Note: the PDK is modified. The flow below ran on ASAP7 with modified .lib files, in which the cells' delays, pin capacitances and power were randomly rescaled. The results are therefore not those of the original ASAP7. The other PDK files (.lef, .gds, wire RC) are unchanged.

File: config.mk
export PLATFORM = asap7
export DESIGN_NAME = int32_reduce_acc
export DESIGN_NICKNAME = d
export VERILOG_FILES = /design/src/rtl/int32_reduce_acc_pkg.sv /design/src/rtl/sync_fifo_fwft.sv /design/src/rtl/int32_reduce_acc.sv
export SDC_FILE = /design/constraint.sdc
export NUM_CORES = 1
export LEC_CHECK = 0
export ABC_CLOCK_PERIOD_IN_PS = 1640
export BUFFER_PORTS_ARGS = -buffer_cell BUFx2_ASAP7_75t_R
export CORE_MARGIN = 1
export CORE_UTILIZATION = 40
export CORNER = TC
export CTS_CLUSTER_SIZE = 30
export DETAILED_ROUTE_END_ITERATION = 16
export MAX_ROUTING_LAYER = M5
export PLACE_DENSITY = 0.59
export SYNTH_ARGS = -nofsm -noshare
export SYNTH_HDL_FRONTEND = slang
export SYNTH_SLANG_ARGS = --single-unit
export TC_NLDM_LIB_FILES = /design/modified/asap7sc7p5t_AO_RVT_TT_nldm_211120.lib /design/modified/asap7sc7p5t_INVBUF_RVT_TT_nldm_220122.lib /design/modified/asap7sc7p5t_OA_RVT_TT_nldm_211120.lib /design/modified/asap7sc7p5t_SIMPLE_RVT_TT_nldm_211120.lib /design/modified/asap7sc7p5t_SEQ_RVT_TT_nldm_220123.lib
File: constraint.sdc
# times in ps, capacitances in fF
create_clock -name clk -period 1640 [get_ports clk]
set_input_delay 164 -clock clk [delete_from_list [all_inputs] [get_ports clk]]
set_output_delay 164 -clock clk [all_outputs]
set_load 0.5 [all_outputs]
File: src/rtl/int32_reduce_acc_pkg.sv
// Shared types and constants for the int32 reduction accumulator.
package int32_reduce_acc_pkg;

    localparam int INT_W        = 32;
    localparam int TREE_LAT_DEF = 3;

    typedef enum logic {
        IDLE  = 1'b0,
        ACCUM = 1'b1
    } state_t;

endpackage

File: src/rtl/sync_fifo_fwft.sv
// Synchronous first-word-fall-through FIFO; the head entry is visible on rd_data while valid.
module sync_fifo_fwft #(
    parameter int WIDTH = 48,
    parameter int DEPTH = 2
) (
    input  logic                         clk,
    input  logic                         rst,
    input  logic                         push,
    input  logic [WIDTH-1:0]             push_data,
    input  logic                         pop,
    output logic [WIDTH-1:0]             rd_data,
    output logic                         valid,
    output logic                         full,
    output logic [$clog2(DEPTH+1)-1:0]   count
);

    localparam int AW = (DEPTH > 1) ? $clog2(DEPTH) : 1;
    localparam int CW = $clog2(DEPTH + 1);

    logic [WIDTH-1:0] mem [DEPTH];
    logic [AW-1:0]    wr_ptr;
    logic [AW-1:0]    rd_ptr;
    logic             do_push;
    logic             do_pop;

    function automatic logic [AW-1:0] next_ptr(input logic [AW-1:0] p);
        return (p == AW'(DEPTH - 1)) ? '0 : p + 1'b1;
    endfunction

    assign valid   = (count != '0);
    assign full    = (count == CW'(DEPTH));
    assign do_pop  = pop & valid;
    // A full FIFO can still take a push when the head leaves in the same cycle.
    assign do_push = push & (~full | do_pop);
    assign rd_data = valid ? mem[rd_ptr] : '0;

    always_ff @(posedge clk) begin
        if (do_push) begin
            mem[wr_ptr] <= push_data;
        end
    end

    always_ff @(posedge clk or posedge rst) begin
        if (rst) begin
            wr_ptr <= '0;
            rd_ptr <= '0;
            count  <= '0;
        end else begin
            if (do_push) begin
                wr_ptr <= next_ptr(wr_ptr);
            end
            if (do_pop) begin
                rd_ptr <= next_ptr(rd_ptr);
            end
            case ({do_push, do_pop})
                2'b10:   count <= count + 1'b1;
                2'b01:   count <= count - 1'b1;
                default: count <= count;
            endcase
        end
    end

endmodule

File: src/rtl/int32_reduce_acc.sv
// Accumulates add-tree beats into reduction sums and queues completed results behind a credit check.
module int32_reduce_acc
    import int32_reduce_acc_pkg::*;
#(
    parameter int TREE_LAT  = TREE_LAT_DEF,
    parameter int OUT_DEPTH = 2,
    parameter int CNT_W     = 16
) (
    input  logic                    clk,
    input  logic                    rst,
    input  logic                    in_valid,
    input  logic                    in_last,
    output logic                    in_ready,
    input  logic signed [INT_W-1:0] tree_sum,
    output logic                    out_valid,
    input  logic                    out_ready,
    output logic signed [INT_W-1:0] out_data,
    output logic [CNT_W-1:0]        out_count,
    output logic                    busy
);

    localparam int LW  = $clog2(TREE_LAT + OUT_DEPTH + 1) + 1;
    localparam int FCW = $clog2(OUT_DEPTH + 1);
    localparam int FW  = INT_W + CNT_W;

    logic                    acc_in;
    logic [TREE_LAT-1:0]     vld_sr;
    logic [TREE_LAT-1:0]     last_sr;
    logic                    d_valid;
    logic                    d_last;
    logic [LW-1:0]           lasts_inflight;

    state_t                  state_q, state_d;
    logic signed [INT_W-1:0] acc_q, acc_d;
    logic [CNT_W-1:0]        cnt_q, cnt_d;
    logic                    fifo_push;
    logic signed [INT_W-1:0] push_sum;
    logic [CNT_W-1:0]        push_cnt;

    logic                    fifo_pop;
    logic                    fifo_full;
    logic [FCW-1:0]          fifo_count;
    logic [FW-1:0]           fifo_head;

    function automatic logic [CNT_W-1:0] sat_inc(input logic [CNT_W-1:0] c);
        return (&c) ? c : c + 1'b1;
    endfunction

    assign acc_in  = in_valid & in_ready;
    assign d_valid = vld_sr[TREE_LAT-1];
    assign d_last  = last_sr[TREE_LAT-1];

    // Issue -> tree output: flags ride alongside the tree, never stalled.
    always_ff @(posedge clk or posedge rst) begin
        if (rst) begin
            vld_sr  <= '0;
            last_sr <= '0;
        end else begin
            vld_sr[0]  <= acc_in;
            last_sr[0] <= acc_in & in_last;
            for (int i = 1; i < TREE_LAT; i++) begin
                vld_sr[i]  <= vld_sr[i-1];
                last_sr[i] <= last_sr[i-1];
            end
        end
    end

    always_ff @(posedge clk or posedge rst) begin
        if (rst) begin
            lasts_inflight <= '0;
        end else begin
            case ({acc_in & in_last, d_valid & d_last})
                2'b10:   lasts_inflight <= lasts_inflight + 1'b1;
                2'b01:   lasts_inflight <= lasts_inflight - 1'b1;
                default: lasts_inflight <= lasts_inflight;
            endcase
        end
    end

    // Every last beat already in flight has a FIFO slot reserved.
    assign in_ready = (LW'(OUT_DEPTH) - LW'(fifo_count)) > lasts_inflight;

    // Tree output -> accumulator / FIFO push.
    always_ff @(posedge clk or posedge rst) begin
        if (rst) begin
            state_q <= IDLE;
            acc_q   <= '0;
            cnt_q   <= '0;
        end else begin
            state_q <= state_d;
            acc_q   <= acc_d;
            cnt_q   <= cnt_d;
        end
    end

    always_comb begin
        state_d   = state_q;
        acc_d     = acc_q;
        cnt_d     = cnt_q;
        fifo_push = 1'b0;
        push_sum  = acc_q + tree_sum;
        push_cnt  = sat_inc(cnt_q);
        case (state_q)
            IDLE: begin
                if (d_valid) begin
                    if (d_last) begin
                        fifo_push = 1'b1;
                        push_sum  = tree_sum;
                        push_cnt  = CNT_W'(1);
                    end else begin
                        acc_d   = tree_sum;
                        cnt_d   = CNT_W'(1);
                        state_d = ACCUM;
                    end
                end
            end
            ACCUM: begin
                if (d_valid) begin
                    if (d_last) begin
                        fifo_push = 1'b1;
                        acc_d     = '0;
                        cnt_d     = '0;
                        state_d   = IDLE;
                    end else begin
                        acc_d = acc_q + tree_sum;
                        cnt_d = sat_inc(cnt_q);
                    end
                end
            end
            default: state_d = IDLE;
        endcase
    end

    assign busy     = (state_q == ACCUM) | (|vld_sr);
    assign fifo_pop = out_valid & out_ready;

    // FIFO -> consumer.
    sync_fifo_fwft #(
        .WIDTH (FW),
        .DEPTH (OUT_DEPTH)
    ) u_fifo (
        .clk       (clk),
        .rst       (rst),
        .push      (fifo_push),
        .push_data ({push_sum, push_cnt}),
        .pop       (fifo_pop),
        .rd_data   (fifo_head),
        .valid     (out_valid),
        .full      (fifo_full),
        .count     (fifo_count)
    );

    assign out_data  = fifo_head[FW-1:CNT_W];
    assign out_count = fifo_head[CNT_W-1:0];

endmodule
File: asap7_excerpts/config.mk
# Some lines of asap7/config.mk
# A value set with ?= is a default, which the design's own settings replace.
export DONT_USE_CELLS          = *x1p*_ASAP7* *xp*_ASAP7*
export DONT_USE_CELLS          += SDF* ICG*
export IO_PLACER_H             ?= M4
export IO_PLACER_V             ?= M5
export MIN_ROUTING_LAYER       ?= M2
export MIN_CLK_ROUTING_LAYER   ?= M4
export MAX_ROUTING_LAYER       ?= M7
File: asap7_excerpts/tech.lef
# Some lines of asap7/lef/asap7_tech_1x_201209.lef
LAYER M2
  TYPE ROUTING ;
  DIRECTION HORIZONTAL ;
  WIDTH 0.018 ;
  PITCH 0.045 0.036 ;
END M2
LAYER M3
  TYPE ROUTING ;
  DIRECTION VERTICAL ;
  PITCH 0.036 ;
  WIDTH 0.018 ;
END M3
LAYER M4
  TYPE ROUTING ;
  DIRECTION HORIZONTAL ;
  PITCH 0.048 ;
  WIDTH 0.024 ;
END M4
LAYER M5
  TYPE ROUTING ;
  DIRECTION VERTICAL ;
  PITCH 0.048 ;
  WIDTH 0.024 ;
END M5
LAYER M6
  TYPE ROUTING ;
  DIRECTION HORIZONTAL ;
  PITCH 0.064 ;
  WIDTH 0.032 ;
END M6
LAYER M7
  TYPE ROUTING ;
  DIRECTION VERTICAL ;
  PITCH 0.064 ;
  WIDTH 0.032 ;
  TYPE ROUTING ;
  DIRECTION VERTICAL ;
END M7
# Some lines of asap7/lef/asap7sc7p5t_28_R_1x_220121a.lef
SITE asap7sc7p5t
  CLASS CORE ;
  SIZE 0.054 BY 0.270 ;
END asap7sc7p5t
File: asap7_excerpts/setRC.tcl
# Some lines of asap7/setRC.tcl
# Resistance in kohm and capacitance in fF, per um of wire. Final timing uses extracted values instead.
set_layer_rc -layer M2 -resistance 4.62311E-02 -capacitance 1.84542E-01
set_layer_rc -layer M3 -resistance 3.63251E-02 -capacitance 1.53955E-01
set_layer_rc -layer M4 -resistance 2.03083E-02 -capacitance 1.89434E-01
set_layer_rc -layer M5 -resistance 1.93005E-02 -capacitance 1.71593E-01
set_layer_rc -layer M6 -resistance 1.18619E-02 -capacitance 1.76146E-01
set_layer_rc -layer M7 -resistance 1.25311E-02 -capacitance 1.47030E-01
set_wire_rc -signal -resistance 3.23151E-02 -capacitance 1.73323E-01
set_wire_rc -clock -resistance 5.13971E-02 -capacitance 1.44549E-01
File: asap7_excerpts/modified/cells.lib
/* modified .lib: these are not the original PDK's values */
/* An excerpt, not the whole library; the values are the modified ones that the flow read. Cells:
   for some kinds of gate, the type with the most total area after synthesis. It also covers part of
   the worst setup path after synthesis. Delay tables are given for some arcs of that path, cut to
   the rows and columns near its slews and loads. Where several tables fit an arc's edges, the
   slowest sets its delay; tables that set no delay on this path are left out. Further tables are
   examples, with their first few index points only. Units and nominal conditions, the same in each
   file, are given once. Other cells, attributes and tables are omitted. */
/* /design/modified/asap7sc7p5t_AO_RVT_TT_nldm_211120.lib (modified) */
library (asap7sc7p5t_AO_RVT_TT_nldm_211120) {
  delay_model : table_lookup;
  capacitive_load_unit (1,ff);
  leakage_power_unit : "1pW";
  time_unit : "1ps";
  voltage_unit : "1V";
  nom_voltage : 0.7;
  lu_table_template (delay_template_7x7_x1) {
    variable_1 : input_net_transition;
    variable_2 : total_output_net_capacitance;
  }
  cell (AO21x1_ASAP7_75t_R) {
    area : 0.08748;
    leakage_power () {
      value : 311.826;
    }
    pin (Y) {
      direction : output;
      function : "(A1 * A2) + (B)";
    }
    pin (A1) {
      direction : input;
      capacitance : 0.639429;
    }
    pin (A2) {
      direction : input;
      capacitance : 0.655523;
    }
    pin (B) {
      direction : input;
      capacitance : 0.656348;
    }
  }
  cell (AO32x1_ASAP7_75t_R) {
    area : 0.11664;
    pin (Y) {
      direction : output;
      function : "(A1 * A2 * A3) + (B1 * B2)";
      timing () {
        related_pin : "A1";
        timing_sense : positive_unate;
        timing_type : combinational;
        when : "(A2 * A3 * B1 * !B2)";
        cell_fall (delay_template_7x7_x1) {
          index_1 ("20, 40");
          index_2 ("0.72, 1.44");
          values ( \
            "29.4486, 32.7284", \
            "34.0486, 37.3668" \
          );
        }
      }
    }
    pin (A1) {
      direction : input;
      capacitance : 0.577759;
    }
    pin (A2) {
      direction : input;
      capacitance : 0.479403;
    }
    pin (A3) {
      direction : input;
      capacitance : 0.535126;
    }
    pin (B1) {
      direction : input;
      capacitance : 0.509509;
    }
    pin (B2) {
      direction : input;
      capacitance : 0.461303;
    }
  }
}
/* /design/modified/asap7sc7p5t_INVBUF_RVT_TT_nldm_220122.lib (modified) */
library (asap7sc7p5t_INVBUF_RVT_TT_nldm_211120) {
  lu_table_template (delay_template_7x7_x1) {
    variable_1 : input_net_transition;
    variable_2 : total_output_net_capacitance;
  }
  power_lut_template (power_template_7x7_x1) {
    variable_1 : input_transition_time;
    variable_2 : total_output_net_capacitance;
  }
  cell (BUFx2_ASAP7_75t_R) {
    area : 0.0729;
    leakage_power () {
      value : 279.673;
    }
    pin (Y) {
      direction : output;
      function : "A";
      timing () {
        related_pin : "A";
        timing_sense : positive_unate;
        timing_type : combinational;
        cell_fall (delay_template_7x7_x1) {
          index_1 ("10, 20, 40");
          index_2 ("2.88, 5.76");
          values ( \
            "21.8312, 26.7788", \
            "25.21, 30.0946", \
            "31.4163, 36.3834" \
          );
        }
      }
      internal_power () {
        related_pin : "A";
        rise_power (power_template_7x7_x1) {
          index_1 ("5, 10");
          index_2 ("1.44, 2.88, 5.76");
          values ( \
            "0.196386, 0.205778, 0.214258", \
            "0.192267, 0.200879, 0.210483" \
          );
        }
      }
    }
    pin (A) {
      direction : input;
      capacitance : 0.507565;
    }
  }
  cell (INVx1_ASAP7_75t_R) {
    area : 0.04374;
    leakage_power () {
      value : 124.316;
    }
    pin (Y) {
      direction : output;
      function : "!A";
      timing () {
        related_pin : "A";
        timing_sense : negative_unate;
        timing_type : combinational;
        cell_fall (delay_template_7x7_x1) {
          index_1 ("80, 160, 320");
          index_2 ("0.72, 1.44");
          values ( \
            "21.3497, 29.173", \
            "27.6978, 38.4238", \
            "35.1871, 49.8136" \
          );
        }
      }
    }
    pin (A) {
      direction : input;
      capacitance : 0.495942;
    }
  }
}
/* /design/modified/asap7sc7p5t_OA_RVT_TT_nldm_211120.lib (modified) */
library (asap7sc7p5t_OA_RVT_TT_nldm_211120) {
  lu_table_template (delay_template_7x7_x1) {
    variable_1 : input_net_transition;
    variable_2 : total_output_net_capacitance;
  }
  cell (OA21x2_ASAP7_75t_R) {
    area : 0.10206;
    leakage_power () {
      value : 327.192;
    }
    pin (Y) {
      direction : output;
      function : "(A1 * B) + (A2 * B)";
      timing () {
        related_pin : "A1";
        timing_sense : positive_unate;
        timing_type : combinational;
        cell_rise (delay_template_7x7_x1) {
          index_1 ("5, 10");
          index_2 ("1.44, 2.88, 5.76");
          values ( \
            "22.5073, 26.4426, 33.2728", \
            "24.1302, 28.0628, 34.8846" \
          );
        }
      }
    }
    pin (A1) {
      direction : input;
      capacitance : 0.488122;
    }
    pin (A2) {
      direction : input;
      capacitance : 0.514704;
    }
    pin (B) {
      direction : input;
      capacitance : 0.503936;
    }
  }
}
/* /design/modified/asap7sc7p5t_SIMPLE_RVT_TT_nldm_211120.lib (modified) */
library (asap7sc7p5t_SIMPLE_RVT_TT_nldm_211120) {
  lu_table_template (delay_template_7x7_x1) {
    variable_1 : input_net_transition;
    variable_2 : total_output_net_capacitance;
  }
  power_lut_template (power_template_7x7_x1) {
    variable_1 : input_transition_time;
    variable_2 : total_output_net_capacitance;
  }
  cell (AND2x2_ASAP7_75t_R) {
    area : 0.08748;
    leakage_power () {
      value : 435.877;
    }
    pin (Y) {
      direction : output;
      function : "(A * B)";
      timing () {
        related_pin : "B";
        timing_sense : positive_unate;
        timing_type : combinational;
        cell_fall (delay_template_7x7_x1) {
          index_1 ("5, 10");
          index_2 ("1.44, 2.88");
          values ( \
            "29.0816, 33.8162", \
            "31.6678, 36.4285" \
          );
        }
      }
    }
    pin (A) {
      direction : input;
      capacitance : 0.497826;
    }
    pin (B) {
      direction : input;
      capacitance : 0.542112;
    }
  }
  cell (MAJx2_ASAP7_75t_R) {
    area : 0.13122;
    leakage_power () {
      value : 489.636;
    }
    pin (Y) {
      direction : output;
      function : "(A * B) + (A * C) + (B * C)";
      timing () {
        related_pin : "C";
        timing_sense : positive_unate;
        timing_type : combinational;
        when : "(!A * B)";
        cell_fall (delay_template_7x7_x1) {
          index_1 ("10, 20");
          index_2 ("1.44, 2.88");
          values ( \
            "39.0693, 43.905", \
            "42.9843, 47.8213" \
          );
        }
      }
    }
    pin (A) {
      direction : input;
      capacitance : 0.45419;
    }
    pin (B) {
      direction : input;
      capacitance : 0.85706;
    }
    pin (C) {
      direction : input;
      capacitance : 0.728848;
    }
  }
  cell (NAND2x1_ASAP7_75t_R) {
    area : 0.08748;
    leakage_power () {
      value : 145.977;
    }
    pin (Y) {
      direction : output;
      function : "(!A) + (!B)";
      timing () {
        related_pin : "A";
        timing_sense : negative_unate;
        timing_type : combinational;
        cell_rise (delay_template_7x7_x1) {
          index_1 ("5, 10");
          index_2 ("0.72, 1.44");
          values ( \
            "16.6034, 21.3461", \
            "19.348, 24.2464" \
          );
        }
      }
      internal_power () {
        related_pin : "B";
        rise_power (power_template_7x7_x1) {
          index_1 ("5, 10, 20");
          index_2 ("0.72, 1.44");
          values ( \
            "0.139604, 0.145158", \
            "0.134112, 0.138463", \
            "0.128679, 0.13199" \
          );
        }
      }
    }
    pin (A) {
      direction : input;
      capacitance : 0.871361;
    }
    pin (B) {
      direction : input;
      capacitance : 0.871491;
    }
  }
  cell (NOR2x1_ASAP7_75t_R) {
    area : 0.08748;
    leakage_power () {
      value : 114.067;
    }
    pin (Y) {
      direction : output;
      function : "(!A * !B)";
      timing () {
        related_pin : "A";
        timing_sense : negative_unate;
        timing_type : combinational;
        cell_rise (delay_template_7x7_x1) {
          index_1 ("5, 10");
          index_2 ("0.72, 1.44, 2.88");
          values ( \
            "8.16661, 10.6354, 15.4988", \
            "9.48967, 11.9779, 16.8667" \
          );
        }
      }
    }
    pin (A) {
      direction : input;
      capacitance : 0.971319;
    }
    pin (B) {
      direction : input;
      capacitance : 0.986665;
    }
  }
  cell (OR3x1_ASAP7_75t_R) {
    area : 0.08748;
    leakage_power () {
      value : 155.095;
    }
    pin (Y) {
      direction : output;
      function : "(A) + (B) + (C)";
    }
    pin (A) {
      direction : input;
      capacitance : 0.532358;
    }
    pin (B) {
      direction : input;
      capacitance : 0.497756;
    }
    pin (C) {
      direction : input;
      capacitance : 0.498013;
    }
  }
  cell (OR4x1_ASAP7_75t_R) {
    area : 0.10206;
    pin (Y) {
      direction : output;
      function : "(A) + (B) + (C) + (D)";
      timing () {
        related_pin : "B";
        timing_sense : positive_unate;
        timing_type : combinational;
        cell_rise (delay_template_7x7_x1) {
          index_1 ("40, 80, 160");
          index_2 ("0.72, 1.44");
          values ( \
            "29.5447, 33.5308", \
            "36.6927, 40.772", \
            "45.6116, 49.9249" \
          );
        }
      }
    }
    pin (A) {
      direction : input;
      capacitance : 0.536558;
    }
    pin (B) {
      direction : input;
      capacitance : 0.496669;
    }
    pin (C) {
      direction : input;
      capacitance : 0.492999;
    }
    pin (D) {
      direction : input;
      capacitance : 0.510509;
    }
  }
  cell (TIEHIx1_ASAP7_75t_R) {
    area : 0.04374;
    leakage_power () {
      value : 1.22757;
    }
    pin (H) {
      direction : output;
      function : "1";
    }
  }
  cell (XNOR2x2_ASAP7_75t_R) {
    area : 0.16038;
    leakage_power () {
      value : 544.035;
    }
    pin (Y) {
      direction : output;
      function : "(A * B) + (!A * !B)";
      timing () {
        related_pin : "A";
        timing_sense : positive_unate;
        timing_type : combinational;
        when : "B";
        cell_rise (delay_template_7x7_x1) {
          index_1 ("5, 10");
          index_2 ("1.44, 2.88, 5.76");
          values ( \
            "19.4394, 22.72, 28.354", \
            "20.4643, 23.7446, 29.3796" \
          );
        }
      }
    }
    pin (A) {
      direction : input;
      capacitance : 1.14773;
    }
    pin (B) {
      direction : input;
      capacitance : 1.10961;
    }
  }
}
/* /design/modified/asap7sc7p5t_SEQ_RVT_TT_nldm_220123.lib (modified) */
library (asap7sc7p5t_SEQ_RVT_TT_nldm_220123) {
  lu_table_template (delay_template_7x7) {
    variable_1 : input_net_transition;
    variable_2 : total_output_net_capacitance;
  }
  power_lut_template (passive_power_template_7x1) {
    variable_1 : input_transition_time;
  }
  cell (DFFHQNx1_ASAP7_75t_R) {
    area : 0.2916;
    leakage_power () {
      value : 629.479;
    }
    pin (QN) {
      direction : output;
      function : "IQN";
      timing () {
        related_pin : "CLK";
        timing_sense : non_unate;
        timing_type : rising_edge;
        cell_rise (delay_template_7x7) {
          index_1 ("5, 10, 20");
          index_2 ("0.72, 1.44");
          values ( \
            "46.8856, 51.7585", \
            "48.6113, 53.4897", \
            "51.8696, 56.7494" \
          );
        }
      }
    }
    pin (CLK) {
      direction : input;
      capacitance : 0.43201;
      internal_power () {
        when : "(!D * !QN)";
        fall_power (passive_power_template_7x1) {
          index_1 ("5, 10");
          values ( \
            "0.45907, 0.456324" \
          );
        }
      }
    }
    pin (D) {
      direction : input;
      capacitance : 0.508528;
    }
    ff (IQN,IQNN) {
      clocked_on : "CLK";
      next_state : "!D";
    }
  }
}
The following results are with the modified .lib, not the original.
* After elaboration in Yosys (flattened, before gate mapping)
Memory sizes are Yosys's and may differ from the RTL's. Index checks and enable logic that the tools add are counted.
Operators by class: add/sub/neg operators 9, $mul 0, div/mod/pow operators 0, $lt $le $gt $ge 1, equality and inequality tests 8, shifts and indexed selects 0, multiplexer cells 30, bitwise logic cells 10, reduce and logical (&&, ||, !) cells 6
Operators by type and width (number):
- two-way mux 32 bit | 7
- two-way mux 16 bit | 8
- case mux 32 bit (2 select lines) | 1
- two-way mux 48 bit | 1
- adder 32 bit | 1
- case mux 16 bit (2 select lines) | 1
- adder 16 x 1 -> 16 bit, second input constant | 1
- AND reduction 16 bit | 1
- two-way mux 1 bit | 9
- case mux 4 bit (2 select lines) | 1
- bitwise AND 1 bit | 6
- == test 2 bit, second input constant | 3
- != test 2 bit, second input constant | 3
- nonzero test 2 bit | 3
- adder 4 x 1 -> 4 bit, second input constant | 1
- == test 2 x 1 -> 1 bit, second input constant | 2
- greater-than comparator 4 bit | 1
- case mux 2 bit (2 select lines) | 1
- subtractor 4 x 1 -> 4 bit, second input constant | 1
- AND reduction 3 bit | 1
- OR reduction 3 bit | 1
- subtractor 2 x 2 -> 3 bit, first input constant | 1
- adder 1 bit, second input constant | 2
- adder 2 x 1 -> 2 bit, second input constant | 1
- 4 further kinds | 6
Word-level totals: register bits after elaboration 63, latch bits 0, RAM bits 96, bits in read-only memories 0, logic and storage cells 74, memories 1
Memory list:
- u_fifo.mem | words 2, bits a word 48, rd ports 1, clocked after memory_dff 0, write ports 1, line sync_fifo_fwft.sv:20 | logic [WIDTH-1:0] mem [DEPTH];

* Longest topological paths before layout
depth in word-level cells 7, depth in mapped cells 13, gate-level depth less buffers 12

* By module
A second synthesis with hierarchy kept.
Unflattened totals: cell total of the unflattened synthesis 1279, area total of the unflattened synthesis 156.764 um2
By module, submodules not included:
- int32_reduce_acc | times used 1, cells an instance 724, area each 88.034 um2, seq. area each 22.366 um2
- sync_fifo_fwft | times used 1, cells an instance 555, area each 68.730 um2, seq. area each 29.510 um2

* Worst setup path before layout
Ideal clock, no wire load.
path kind input to register, from in tree_sum[0], to mem u_fifo.mem[0][42], setup time 21.6 ps, data arrival time 604.0 ps, data required time 1618.4 ps, slack 1014.4 ps, stages on the path 12, buffers on the path 1, cell sequence AND2x2 FAx1 INVx1 MAJx2 MAJx2 AO221x1 AO32x1 BUFx2 AO21x1 AOI21x1 OR4x1 AND4x1
On the way: word-level cells in the longest chain between the ends 4
Ends and longest elaborated chain:
- start, declared | line int32_reduce_acc.sv:14 | input logic signed [INT_W-1:0] tree_sum,
- adder 32 bit (*) | line int32_reduce_acc.sv:101 | push_sum = acc_q + tree_sum;
- two-way mux 32 bit | line int32_reduce_acc.sv:106 | if (d_last) begin
- two-way mux 32 bit | line int32_reduce_acc.sv:105 | if (d_valid) begin
- two-way mux 32 bit (*) | line int32_reduce_acc.sv:103 | case (state_q)
- end, declared | line sync_fifo_fwft.sv:20
Mark *: on every way between the ends. The rest lies on a longest branch, timed or not.

* Final worst setup path
from reg u_fifo.rd_ptr, to out out_data[24]
On the way: word-level cells in the longest chain between the ends 2
Ends and longest elaborated chain:
- start, declared | line sync_fifo_fwft.sv:22 | logic [AW-1:0] rd_ptr;
- start signal, assigned | line sync_fifo_fwft.sv:53 | rd_ptr <= next_ptr(rd_ptr);
- memory (2 x 48 bit)
- two-way mux 48 bit | line sync_fifo_fwft.sv:35 | assign rd_data = valid ? mem[rd_ptr] : '0;
- end, declared | line int32_reduce_acc.sv:17 | output logic signed [INT_W-1:0] out_data,
Every way passes these cells.

* Use of the excerpt's cells after synthesis
Cells by type:
- DFFHQNx1 | number 96, area of all instances 27.994 um2
- NAND2x1 | number 128, area of all instances 11.197 um2
- BUFx2 | number 135, area of all instances 9.842 um2
- AO21x1 | number 106, area of all instances 9.273 um2
- XNOR2x2 | number 57, area of all instances 9.142 um2
- OA21x2 | number 84, area of all instances 8.573 um2
- AND2x2 | number 81, area of all instances 7.086 um2
- INVx1 | number 129, area of all instances 5.642 um2
- OR3x1 | number 46, area of all instances 4.024 um2
- AO32x1 | number 26, area of all instances 3.033 um2
- OR4x1 | number 27, area of all instances 2.756 um2
- NOR2x1 | number 29, area of all instances 2.537 um2
- MAJx2 | number 13, area of all instances 1.706 um2
- TIEHIx1 | number 1, area of all instances 0.044 um2
- other types (33) | number 370, area of all instances 60.390 um2
- total | number 1328, area of all instances 163.238 um2

* Worst setup path after synthesis, arc by arc
Ideal clock, no wire load.
Launch: path kind input to register, input arrival 164.0 ps
Arc by arc:
- AND2x2 | pins B to Y, edge in and out fall to fall, input slew 0.0 ps, load 1.14 fF, cell delay 25.5 ps
- FAx1 | pins CI to CON, edge in and out fall to rise, input slew 13.9 ps, load 4.30 fF, cell delay 67.6 ps
- INVx1 | pins A to Y, edge in and out rise to fall, input slew 126.0 ps, load 1.35 fF, cell delay 33.4 ps
- MAJx2 | pins B to Y, edge in and out fall to fall, input slew 40.4 ps, load 0.73 fF, cell delay 51.1 ps
- MAJx2 | pins C to Y, edge in and out fall to fall, input slew 14.0 ps, load 1.68 fF, cell delay 41.4 ps
- AO221x1 | pins B2 to Y, edge in and out fall to fall, input slew 17.8 ps, load 3.30 fF, cell delay 40.8 ps
- AO32x1 | pins A1 to Y, edge in and out fall to fall, input slew 28.1 ps, load 0.51 fF, cell delay 30.3 ps
- BUFx2 | pins A to Y, edge in and out fall to fall, input slew 10.2 ps, load 4.95 fF, cell delay 25.5 ps
- AO21x1 | pins A1 to Y, edge in and out fall to fall, input slew 19.7 ps, load 1.28 fF, cell delay 25.9 ps
- AOI21x1 | pins A1 to Y, edge in and out fall to rise, input slew 13.2 ps, load 4.43 fF, cell delay 25.8 ps
- OR4x1 | pins B to Y, edge in and out rise to rise, input slew 44.0 ps, load 0.57 fF, cell delay 29.4 ps
- AND4x1 | pins B to Y, edge in and out rise to rise, input slew 12.0 ps, load 0.51 fF, cell delay 43.3 ps
End of the path: data arrival time 604.0 ps, data required time 1618.4 ps, slack 1014.4 ps

The following results are with the modified .lib, not the original.
==> impl_metrics.toml <==
[final_layout]
areaGrowthSynthToFinish_pct = 5.98
antenna-diode-count = 0
drive_gt1_share_pct = 35.2
layout_net_count = 1408
fillerInstances = 2146

[route]
drtPass1Iterations = 4
ant_nets = 0
routed_wire_length_per_instance_um = 2.51
first_iter_violations = 265
wl_um = 3840
remaining_drc_errors = 0
number_of_vias_in_the_routed_layout = 12000
vias_per_cell = 7.85

[worst_hold_path]
hold_path_end = "last_sr[1]"
holdCritStartpoint = "last_sr[0]"
worst_hold_path.num_cells = 1
holdCritPathClass = "reg2reg"

[place]
count_of_port_buffers_added_during_placement = 87
place_hpwl_um = 2640
place_congestion = 0.644

[clocking]
numCtsBuffers = 17
clock_tree.root_cell = "BUFx4"
post_cts_hold_buffer_count = 0
post_cts_resize_count = 0
htree_num_levels = 4
cts-root-to-sink-buffers = 2
cts_tree = "built"
post-cts-setup-buffers = 0
cts.sink_count = 159
path_clk_slew_ps = 15
clock_latency_ps = 81

[worst_setup_path]
timing.critical_path.cells = "BUFx3 -> NAND2x1 -> OA211x2 -> BUFx2"
worst_r2r_endpoint = "u_fifo.mem[0][40]"
critical_path.slowest_cell = "DFFASRHQNx1"
cpPeakStageDelay_ps = 149
crit_start = "u_fifo.rd_ptr"
timing.critical_path.to_type = "output pin"
critPathRequiredTime_ps = 1476
cp_data_arrival_time_ps = 459
worstSetupPathType = "reg2out"
worstRegToRegCells = 12
cp_max_fo = 70
r2r_setup_slack_ps = 1040
startpoint_type_of_the_worst_setup_path = "flop"
timing.rr.start = "acc_q[0]"

[logic_synthesis]
area_contributors_post_synth = "DFFHQNx1, DFFASRHQNx1, NAND2x1"
netlist_top_cells_count = "BUFx2, INVx1, NAND2x1, AO21x1, DFFHQNx1"
synthesis.instances = 1328
synth.yosys.warnings = 1
synth_ff_type = "DFFHQNx1"
synth_top_area_share_pct = 17.1
flip_flop_and_latch_count_after_synthesis = 159
avgSynthCellArea_um2 = 0.123
synthMostInstantiatedCell = "BUFx2"
synth_cell_type_count = 47
ys_seq_area_share_pct = 31.8
yosys.area.top_type = "DFFHQNx1"
postSynth.asyncResetShare_pct = 39.6
netlist_area_um2 = 163

[power]
pwr-share-seq_pct = 33.3
power.leakage_uw = 0.364
power_share_of_the_clock_group_pct = 42.7
powerDensity_mw_per_mm2 = 1500
internal-power_uw = 170
ir_worst_vdd_mv = 0.611
swShare_pct = 34.2
totalPowerFinal_uw = 259
part_of_the_total_power_dissipated_in_combinational_logic_pct = 24.0
power.net_switching_uw = 88.4

[die]
placementRows = 74
horizontal_extent_of_the_die_um = 22.2
die_h_um = 22.2
floorplan.initialDensity_pct = 40.6
placeableCoreArea_um2 = 402
io-pin-count = 88
design.die.area_um2 = 493

[timing]
fin_worst_skew_ps = 5.96
layout_worst_path_cycle_share_pct = 38.0
setup_tns_ps = 0
rsz0062_at_grt = "no"
finalCriticalPeriod_ps = 623
setup_viol = 0
report.final.hold_viol_count = 0
max_freq_mhz = 1610
slew_violations = 0
worst-slew-pin-transition_ps = 234
slew-limit-headroom_pct = 26.9

[grt]
wire_length_of_the_first_global_routing_pass_um = 5860
maximum_number_of_pins_on_one_net_before_global_route_repair = 72
via_count_of_the_first_global_routing_pass = 10600
grtUsageTotal_pct = 12.4
grt-ovfl-total = 0

[outcome]
status = "finished clean"

[flow_run]
cap_viol_max_count = 0
==> flip-flops by register name, indices dropped and copies added, names as in the netlist, 2 cells and up <==
| register | flops |
|---|---|
| acc_q | 32 |
| cnt_q | 16 |
| last_sr | 3 |
| lasts_inflight | 4 |
| u_fifo.count | 2 |
| u_fifo.mem | 96 |
| vld_sr | 3 |
==> worst max-delay path by stage <==
stage	end	slack, ps	cells past startpoint
2_1_floorplan	u_fifo.mem[0][42]	1014	12
3_3_place_gp	u_fifo.mem[0][44]	960	12
3_5_place_dp	u_fifo.mem[0][40]	947	12
4_1_cts	out_data[10]	1012	4
5_1_grt	out_data[13]	989	4
6_report	out_data[24]	1017	4
==> power groups by stage <==
stage	clock (uW)	sequential (uW)	combinational (uW)
finish	110	86.2	62.1
CTS	111	86.3	61.8
global route	116	86.5	65.1
global placement	0	88.6	61.5
floorplan	0	85.4	56.6
detailed placement	0	88.5	61.6
==> metal layers <==
layer	global-route usage (%)	up-vias	wire, um
M2	24.3	6825	1690
M5	2.10	0	79
M6	-	0	0
M1	-	4546	-
M7	-	-	0
M3	17.5	581	1720
M4	3.01	63	344
==> layout make-up <==
cell class	count	area, um^2	share of cell area, %
clock buffers	21	4.30	2.49
flip-flops and latches	159	51.9	30.0
clock inverters	11	1.27	0.733
well taps	148	4.32	2.49
tie cells	63	2.76	1.59
repair buffers	99	7.39	4.27
inverters	129	5.66	3.27
multi-input cells	900	95.4	55.2
==> critical path, delay by kind of cell, from the launching register on <==
family | cells | cell delay, ps
flip-flops | 1 | 149
buffers and inverters | 2 | 120
AO/OA/AOI/OAI | 1 | 53
AND/OR/NAND/NOR | 1 | 27
==> cell usage in the layout, fill, tap and decap left out, types with 57 or more instances in the layout <==
master       synthesis  layout
OA21x2              84      84
NAND2x1            128     128
AO21x1             106     106
AND2x2              81      81
DFFASRHQNx1         63      63
DFFHQNx1            96      96
OA211x2             68      68
INVx1              129     130
BUFx2              135      87
AND3x1              65      65
TIEHIx1              1      63
XNOR2x2             57      57
==> stage by stage <==
stage	util [%]	instance area (um^2)	std cells	setup slack (ps)	hold WS, ps
2_1_floorplan	-	166	1390	1014	47.6
3_3_place_gp	41.6	167	1498	960	48.2
3_5_place_dp	41.6	167	1498	947	48.3
4_1_cts	43.0	173	1530	1012	47.8
5_1_grt	43.0	173	1530	989	49.6
6_report	43.0	173	1530	1017	47.9
==> cell families (layout without fill, tap and decap cells) <==
kind of cell	Yosys count	after routing	synth area share [%]
buf+inv	268	260	9.74
compound gates	385	385	26.1
flops	159	159	31.8
fa+ha+maj	15	15	1.30
xor+xnor	75	75	7.39
simple gates	425	425	23.7
other cells	1	63	0.0268
No activity file was read; power rests on OpenSTA's default activity.
